$ cat src/rtl/dmem_wait_if.sv
// Request/acknowledge bus between the core's data port and dmem_wait.
// The err signal exists only when DMEM_ERR_EN is defined.
interface dmem_wait_if #(
    parameter int AW = 6,
    parameter int DW = 32
);
    logic              req;
    logic              wr;
    logic [AW-1:0]     addr;
    logic [DW/8-1:0]   be;
    logic [DW-1:0]     din;
    logic [DW-1:0]     dout;
    logic              ack;
    logic              busy;
`ifdef DMEM_ERR_EN
    logic              err;
`endif

    modport master (
        output req, wr, addr, be, din,
        input  dout, ack, busy
`ifdef DMEM_ERR_EN
        , input err
`endif
    );

    modport slave (
        input  req, wr, addr, be, din,
        output dout, ack, busy
`ifdef DMEM_ERR_EN
        , output err
`endif
    );
endinterface

$ cat src/rtl/dmem_wait.sv
// Word RAM behind a req/ack handshake with byte enables and WAIT wait states per access.
// Optional DMEM_ERR_EN: out-of-range addresses (>= DEPTH) are suppressed and flagged on err.
module dmem_wait #(
    parameter int AW    = 6,
    parameter int DW    = 32,
    parameter int DEPTH = 64,
    parameter int WAIT  = 2
) (
    input logic        clk,
    input logic        rst_n,
    dmem_wait_if.slave bus
);
    localparam int NB = DW / 8;

    typedef enum logic [1:0] {S_IDLE, S_WAIT, S_RESP} state_e;

    state_e          state_q;
    logic [3:0]      cnt_q;
    logic            wr_q;
    logic [AW-1:0]   addr_q;
    logic [NB-1:0]   be_q;
    logic [DW-1:0]   din_q;
    logic [DW-1:0]   dout_q;
    logic            ack_q;
    logic            busy_q;

    logic [AW-1:0]   idx;
    logic            in_range;
    logic            do_access;
    logic            mem_we;
    logic [DW-1:0]   mem [DEPTH];

    assign idx = AW'(int'(addr_q) % DEPTH);

`ifdef DMEM_ERR_EN
    logic err_q;
    assign in_range = int'(addr_q) < DEPTH;
    assign bus.err  = err_q;
`else
    assign in_range = 1'b1;
`endif

    // The access edge is the last WAIT cycle; a reset before it leaves state IDLE, dropping the write.
    assign do_access = (state_q == S_WAIT) && (cnt_q == 4'd0);
    assign mem_we    = do_access && wr_q && in_range;

    // NOTE: the array has no reset branch so it maps onto RAM macros; contents survive rst_n.
    always_ff @(posedge clk) begin
        if (mem_we) begin
            for (int i = 0; i < NB; i++) begin
                if (be_q[i]) mem[idx][8*i +: 8] <= din_q[8*i +: 8];
            end
        end
    end

    // NOTE: state is updated with non-blocking assignments so every register sees pre-edge values.
    always_ff @(posedge clk or negedge rst_n) begin
        if (!rst_n) begin
            state_q <= S_IDLE;
            cnt_q   <= 4'd0;
            wr_q    <= 1'b0;
            addr_q  <= '0;
            be_q    <= '0;
            din_q   <= '0;
            dout_q  <= '0;
            ack_q   <= 1'b0;
            busy_q  <= 1'b0;
`ifdef DMEM_ERR_EN
            err_q   <= 1'b0;
`endif
        end else begin
            unique case (state_q)
                S_IDLE: begin
                    if (bus.req) begin
                        wr_q    <= bus.wr;
                        addr_q  <= bus.addr;
                        be_q    <= bus.be;
                        din_q   <= bus.din;
                        cnt_q   <= 4'(WAIT);
                        busy_q  <= 1'b1;
                        state_q <= S_WAIT;
                    end
                end
                S_WAIT: begin
                    if (cnt_q != 4'd0) begin
                        cnt_q <= cnt_q - 4'd1;
                    end else begin
                        state_q <= S_RESP;
                        ack_q   <= 1'b1;
                        if (!wr_q) dout_q <= in_range ? mem[idx] : '0;
`ifdef DMEM_ERR_EN
                        err_q   <= !in_range;
`endif
                    end
                end
                S_RESP: begin
                    state_q <= S_IDLE;
                    ack_q   <= 1'b0;
                    busy_q  <= 1'b0;
`ifdef DMEM_ERR_EN
                    err_q   <= 1'b0;
`endif
                end
                default: state_q <= S_IDLE;
            endcase
        end
    end

    assign bus.dout = dout_q;
    assign bus.ack  = ack_q;
    assign bus.busy = busy_q;
endmodule
$ cat src/flat_wrapper.sv
// flat-port wrapper written by rule: the top's interface ports become plain ports
module dmem_wait_flat 
#(
    parameter int AW    = 6,
    parameter int DW    = 32,
    parameter int DEPTH = 64,
    parameter int WAIT  = 2
)
  (clk, rst_n, bus_req, bus_wr, bus_addr, bus_be, bus_din, bus_dout, bus_ack, bus_busy);
  dmem_wait_if #(.AW(AW), .DW(DW)) bus_i ();
  input logic clk;
  input logic rst_n;
  input wire logic [$bits(bus_i.req)-1:0] bus_req;
  input wire logic [$bits(bus_i.wr)-1:0] bus_wr;
  input wire logic [$bits(bus_i.addr)-1:0] bus_addr;
  input wire logic [$bits(bus_i.be)-1:0] bus_be;
  input wire logic [$bits(bus_i.din)-1:0] bus_din;
  output wire logic [$bits(bus_i.dout)-1:0] bus_dout;
  output wire logic [$bits(bus_i.ack)-1:0] bus_ack;
  output wire logic [$bits(bus_i.busy)-1:0] bus_busy;
  assign bus_i.req = bus_req;
  assign bus_i.wr = bus_wr;
  assign bus_i.addr = bus_addr;
  assign bus_i.be = bus_be;
  assign bus_i.din = bus_din;
  assign bus_dout = bus_i.dout;
  assign bus_ack = bus_i.ack;
  assign bus_busy = bus_i.busy;
  dmem_wait #(.AW(AW), .DW(DW), .DEPTH(DEPTH), .WAIT(WAIT)) u_core (.clk(clk), .rst_n(rst_n), .bus(bus_i));
endmodule
$ cat config.mk
export PLATFORM = asap7
export DESIGN_NAME = dmem_wait_flat
export DESIGN_NICKNAME = d
export VERILOG_FILES = /design/src/rtl/dmem_wait_if.sv /design/src/rtl/dmem_wait.sv /design/src/flat_wrapper.sv
export SDC_FILE = /design/constraint.sdc
export NUM_CORES = 2
export LEC_CHECK = 0
export BUFFER_PORTS_ARGS = -buffer_cell BUFx2_ASAP7_75t_R
export CORE_MARGIN = 3
export CORE_UTILIZATION = 40
export CORNER = TC
export CTS_BUF_LIST = BUFx8_ASAP7_75t_R
export DETAILED_ROUTE_END_ITERATION = 6
export PLACE_DENSITY = 0.57
export SLEW_MARGIN = 25
export SYNTH_ARGS = -nofsm -noshare
export SYNTH_HDL_FRONTEND = slang
export SYNTH_SLANG_ARGS = --single-unit
export TNS_END_PERCENT = 30
$ cat constraint.sdc
# times in ps, capacitances in fF
create_clock -name clk -period 320 [get_ports clk]
set_input_delay 0 -clock clk [delete_from_list [all_inputs] [get_ports clk]]
set_output_delay 0 -clock clk [all_outputs]
set_load 5 [all_outputs]
After elaboration in Yosys (flattened, before gate mapping)
Memory sizes are Yosys's and may differ from the RTL's. A register that Yosys moved wholly into a read port is not among the register bits.
Index checks and enable logic that the tools add are counted.
{"block": "word_totals", "elab_cells": 54, "reg_bits": 51, "inputBits": 46, "ram_bits": 2048, "mem_count": 1}
{"block": "classes", "add_sub_neg": 1, "eq_ne": 5, "reduce_logical": 15, "n_mux": 22, "n_bitwise": 2}
{"name": "u_core.mem", "words": 64, "width": 32, "rd": 1, "rd_ports_with_merged_regs": 1, "wr": 1, "line_no": "dmem_wait.sv:31", "text": "logic [DW-1:0] mem [DEPTH];"}
{"operator": "two-way mux 1 bit", "count": 14}
{"operator": "two-way mux 4 bit", "count": 2}
{"operator": "case mux 4 bit (2 select lines)", "count": 1}
{"operator": "AND reduction 2 bit", "count": 4}
{"operator": "inequality test 2 bit (second input constant)", "count": 3}
{"operator": "AND reduction 3 bit", "count": 2}
{"operator": "nonzero test 2 bit", "count": 3}
{"operator": "zero test 4 bit", "count": 1}
{"operator": "two-way mux 2 bit", "count": 2}
{"operator": "case mux 1 bit (2 select lines)", "count": 2}
{"operator": "case mux 2 bit (2 select lines)", "count": 1}
{"operator": "nonzero test 4 bit", "count": 1}
{"operator": "subtractor 4 x 1 -> 4 bit (second input constant)", "count": 1}
{"operator": "equality test 2 x 1 -> 1 bit (second input constant)", "count": 1}
{"operator": "equality test 2 bit (second input constant)", "count": 1}
{"operator": "logical AND 1 bit", "count": 2}
{"operator": "zero test 2 bit", "count": 1}
{"operator": "inverter 1 bit", "count": 2}
{"operator": "zero test 1 bit", "count": 1}

Logic depth before layout (Yosys ltp)
{"block": "logic_depth", "depth_word": 5, "depth_mapped": 11}

Worst setup path after synthesis
Ideal clock, no wire load.
{"block": "synth_timing", "kind": "register to register", "start": "register u_core.cnt_q[0]", "end": "memory u_core.mem[14][16]", "slack_ps": -10.2, "n_path_buf": 4, "arrival_time_ps": 309.4, "t_required_ps": 299.2, "path_stages_with_launch": 10, "setup_time_ps": 20.8, "synth_period_minus_slack_ps": 330.2, "path_cell_list": "DFFASRHQNx1 > NAND3x1 > OR5x1 > BUFx3 > OR2x2 > BUFx6f > BUFx3 > OR3x1 > BUFx3 > AOI21x1"}
{"block": "synth_via", "elab_chain_len": 5}
{"item": "start, declared", "line_no": "dmem_wait.sv:18", "text": "logic [3:0] cnt_q;"}
{"item": "start signal, assigned", "line_no": "dmem_wait.sv:79", "text": "cnt_q <= 4'(WAIT);"}
{"item": "start signal, assigned", "line_no": "dmem_wait.sv:86", "text": "cnt_q <= cnt_q - 4'd1;"}
{"item": "zero test 4 bit", "line_no": "dmem_wait.sv:44", "text": "assign do_access = (state_q == S_WAIT) && (cnt_q == 4'd0);"}
{"item": "logical AND 1 bit", "line_no": "dmem_wait.sv:44"}
{"item": "logical AND 1 bit", "line_no": "dmem_wait.sv:45", "text": "assign mem_we = do_access && wr_q && in_range;"}
{"item": "two-way mux 1 bit", "line_no": "dmem_wait.sv:49", "text": "if (mem_we) begin"}
{"item": "two-way mux 1 bit (implied by the code)", "line_no": "dmem_wait.sv:51", "text": "if (be_q[i]) mem[idx][8*i +: 8] <= din_q[8*i +: 8];"}
{"item": "end, declared", "line_no": "dmem_wait.sv:31"}
Every way passes these cells.

==> flow_metrics.env <==
export IMPL_p_total_mw=29.56
export IMPL_synth_compound_area_frac=0.2983
export IMPL_setup_ws_ps=-69.98
export IMPL_die_w_um=66.26
export IMPL_numCtsBuffers=271
export IMPL_cts_sinks=2131
export IMPL_ys_flop_type="DFFHQNx1"
export IMPL_synth_xor_area_frac=0
export IMPL_max_slew_worst_pin_slew_ps=273.5
export IMPL_drtPass1Iterations=4
export IMPL_synthAdderAreaFrac=0
export IMPL_cpPeakStageDelay_ps=71
export IMPL_place_hpwl_mm=30.39
export IMPL_drt_iter0_drc=2000
export IMPL_m3_usage=0.2365
export IMPL_path_clk_slew_ps=17
export IMPL_power_density_mw_per_mm2=18040
export IMPL_power_frac_clock=0.220
export IMPL_rows=222
export IMPL_critPathMaxFanout=7
export IMPL_use_m2=0.2712
export IMPL_grt_pass1_wl_mm=61.63
export IMPL_hold_path_class="in2reg"
export IMPL_syn_inst=10330
export IMPL_path_buf_inv=7
export IMPL_grt_pass1_vias=91360
export IMPL_finalNetCount=11240
export IMPL_endpoint="u_core.bus.dout[23]$_DFFE_PN0P_"
export IMPL_finalSetupTns_ps=-83799
export IMPL_seqPwrFrac=0.340
export IMPL_swShare=0.3787
export IMPL_core_mm2=0.003609
export IMPL_r2r_cells=12
export IMPL_placement_io_buffers=79
export IMPL_grt_start_max_net_pins=70
export IMPL_post_route_util=0.4540
export IMPL_cp_top_family="buffers and inverters"
export IMPL_startpoint_type="flop"
export IMPL_path_cells="BUFx6f, BUFx6f, INVx8, BUFx12f, BUFx12f, BUFx6f, BUFx4f, AO21x1, OAI22x1, OA21x2, OR4x1, OA31x2"
export IMPL_reg2reg_to="u_core.bus.dout[23]$_DFFE_PN0P_"
export IMPL_cts_tree="built"
export IMPL_power_leakage_nw=1862
export IMPL_cp_required_ps=442
export IMPL_initial_utilization=0.4025
export IMPL_ys_warn_count=1
export IMPL_vdd_drop_max_v=0.009602
export IMPL_r2r_start="u_core.addr_q[0]$_DFFE_PN0P_"
export IMPL_area_delta_synth_final_pct=12.80
export IMPL_critPathCaptureType="flop"
export IMPL_cp_slowest_cell="DFFASRHQNx1"
export IMPL_post_route_period_util=1.219
export IMPL_rsz0062_at_grt="true"
export IMPL_cts_root_buf="BUFx8"
export IMPL_async_flop_share=0.03895
export IMPL_synth_simple_area_share=0.2036
export IMPL_syn_area_per_cell_um2=0.1406
export IMPL_seq_area_frac_synth=0.4328
export IMPL_viasPerCell=8.675
export IMPL_die_y_um=66.26
export IMPL_clk_path_buf_depth=4
export IMPL_setup_viol=2080
export IMPL_hold_violations=0
export IMPL_overflow=0
export IMPL_comb_power_share=0.441
export IMPL_place_ws_ps=-52.94
export IMPL_outcome="finished, violations left"
export IMPL_crit_type="reg2reg"
export IMPL_fillCellCount=16980
export IMPL_track_usage=0.1148
export IMPL_diodes=0
export IMPL_clock_fmax_ghz=2.564
export IMPL_h_tree_depth=5
export IMPL_ys_seq_elements=2131
export IMPL_violations="setup timing"
export IMPL_num_vias=104600
export IMPL_ys_types=45
export IMPL_synthesis_area_mm2=0.001452
export IMPL_grt_m4_usage=0.02914
export IMPL_drive_gt1_frac=0.4349
export IMPL_p_int_mw=18.36
export IMPL_synth_comb_area_leader="compound AO/OA/AOI/OAI gates"
export IMPL_max_slew_margin=0.1455
export IMPL_drv_slew=0
export IMPL_grt_busiest_layer="M2"
export IMPL_ant_nets=0
export IMPL_crit_path_frequent_cell="BUFx6f"
export IMPL_switching_power_mw=11.19
export IMPL_drc=0
export IMPL_cp_depth=12
export IMPL_fin_skew_ps=10.97
export IMPL_die_area_mm2=0.004390
export IMPL_drt_wl_total_mm=44.14
export IMPL_io_pins=80
export IMPL_reg2reg_slack_ps=-70
export IMPL_crit_path_start="u_core.addr_q[0]$_DFFE_PN0P_"
export IMPL_period_minus_slack_ps=390.0
export IMPL_clk_latency_ps=132
export IMPL_routedWlPerCell_um=3.660
export IMPL_globalplace_congestion=0.6078
export IMPL_drv_cap=0
export IMPL_cp_arrival_ps=512
-- registers in the layout, summed over array words and instances, names as in the netlist --
register         cells
u_core.wr_q          1
u_core.bus.busy      1
u_core.bus.dout     32
u_core.din_q        32
u_core.cnt_q         4
u_core.mem        2048
u_core.bus.ack       1
u_core.addr_q        6
u_core.be_q          4
u_core.state_q       2
-- synth_stat cells, types with 3 or more instances --
cell type,instances,share of area
AND2x2,2352,0.14
AND3x1,283,0.017
AND4x1,23,0.0016
AO21x1,499,0.030
AO221x1,55,0.0055
AO222x2,24,0.0029
AO22x1,18,0.0016
AO32x1,16,0.0013
AO33x2,7,0.00070
AOI21x1,1941,0.16
BUFx12f,7,0.0013
BUFx2,685,0.034
BUFx3,338,0.020
BUFx4,3,0.00021
BUFx4f,15,0.0012
BUFx5,6,0.00048
BUFx6f,18,0.0018
DFFASRHQNx1,83,0.022
DFFHQNx1,2048,0.41
INVx1,178,0.0054
NAND2x1,181,0.011
NAND2x2,7,0.00070
NAND3x1,5,0.00055
NOR2x1,51,0.0031
NOR2x2,6,0.00060
OA211x2,31,0.0025
OA21x2,231,0.016
OA222x2,32,0.0039
OA22x2,159,0.016
OA31x2,49,0.0074
OA33x2,13,0.0013
OAI21x1,13,0.0010
OAI22x1,516,0.052
OR2x2,26,0.0016
OR3x1,312,0.019
OR4x1,82,0.0058
OR5x1,9,0.00072
-- layout make-up --
type                       count  area, um2  area share
clock inverter               141      6.838    0.004173
inverter                     181      8.092    0.004939
multi-input combinational   6950      736.1      0.4493
tap                          668      19.48     0.01189
sequential                  2131      628.7      0.3837
tie                           83      3.630    0.002216
clock buffer                 327      57.21     0.03492
timing repair buffer        1577      178.4      0.1089
-- power groups by stage --
stage	logic [mW]	registers, mW	clock network (mW)
after detailed placement	12.2	10.3	0
final	13.0	10.0	6.49
after CTS	12.6	10.0	6.51
after global routing	13.4	10.1	6.80
after floorplan	8.36	10.1	0
after global placement	12.2	10.3	0
-- what timing repair did --
item | in CTS | in global routing
setup buffers | 14 | 39
endpoints found under the setup margin | 2078 | 2080
gates resized for setup | 138 | 148
endpoints found under the hold margin | 132 | 0
pin swaps | 36 | 55
hold buffers | 376 | 0
cloned | 10 | 28
-- logic make-up after synthesis --
group	count (synthesis)
AOI/OAI and AO/OA	3607
DFF	2131
and+or+nand+nor	3342
other	1
buffers and inverters	1253
-- cell usage in the layout, fill, tap and decap left out, types with 9 or more instances in the layout --
cell type	n
OR3x1	305
AND4x1	23
AO21x1	497
NAND2x1	181
OA222x2	32
OR5x1	9
AO222x2	24
OA21x2	231
BUFx6f	582
OA211x2	31
AND2x2	2329
DFFHQNx1	2048
AO221x1	55
OA31x2	49
OR2x2	21
INVx1	291
OAI22x1	516
AO32x1	16
OAI21x1	13
OA33x2	13
BUFx12f	47
INVx2	14
OR4x1	82
AND3x2	29
AOI21x1	1941
BUFx3	448
DFFASRHQNx1	83
INVx3	13
BUFx8	328
BUFx10	12
AO22x1	18
BUFx4f	16
NOR2x1	51
AND3x4	38
AND3x1	216
OA22x2	159
AND2x4	25
BUFx2	455
TIEHIx1	83
-- worst min-delay path, delay by kind of cell --
family,cells,cell delay [ps]
compound gates,1,22
buf+inv,8,145
-- layer usage --
metal / routed length [um] / up-vias / share of wire
M1: - / 37170 / -
M2: 16860 / 60380 / 0.38
M3: 21520 / 6313 / 0.49
M4: 4633 / 730 / 0.10
M5: 1092 / 6 / 0.025
M6: 0 / 6 / 0
M7: 33 / - / 0.00075
-- worst min-delay path by stage --
stage | from | to | slack [ps] | cells past startpoint
6_report | bus_addr[2] | u_core.addr_q[2]$_DFFE_PN0P_ | 22 | 9
4_1_cts | bus_din[3] | u_core.din_q[3]$_DFFE_PN0P_ | 0.1 | 10
3_5_place_dp | rst_n | u_core.din_q[26]$_DFFE_PN0P_ | 18 | 1
5_1_grt | bus_addr[0] | u_core.addr_q[0]$_DFFE_PN0P_ | 9 | 9
2_1_floorplan | rst_n | u_core.addr_q[0]$_DFFE_PN0P_ | -21 | 0
3_3_place_gp | rst_n | u_core.din_q[26]$_DFFE_PN0P_ | 18 | 1
-- per-stage QoR --
stage | cell area (um2) | hold WS, ps | std cells
global route | 1638 | 9.440 | 12060
CTS | 1623 | 0.1325 | 11990
detailed placement | 1522 | 18.30 | 11120
global placement | 1522 | 18.22 | 11120
floorplan | 1463 | -21.16 | 10420
finish | 1638 | 21.99 | 12060
(Power assumes the default switching activity.)
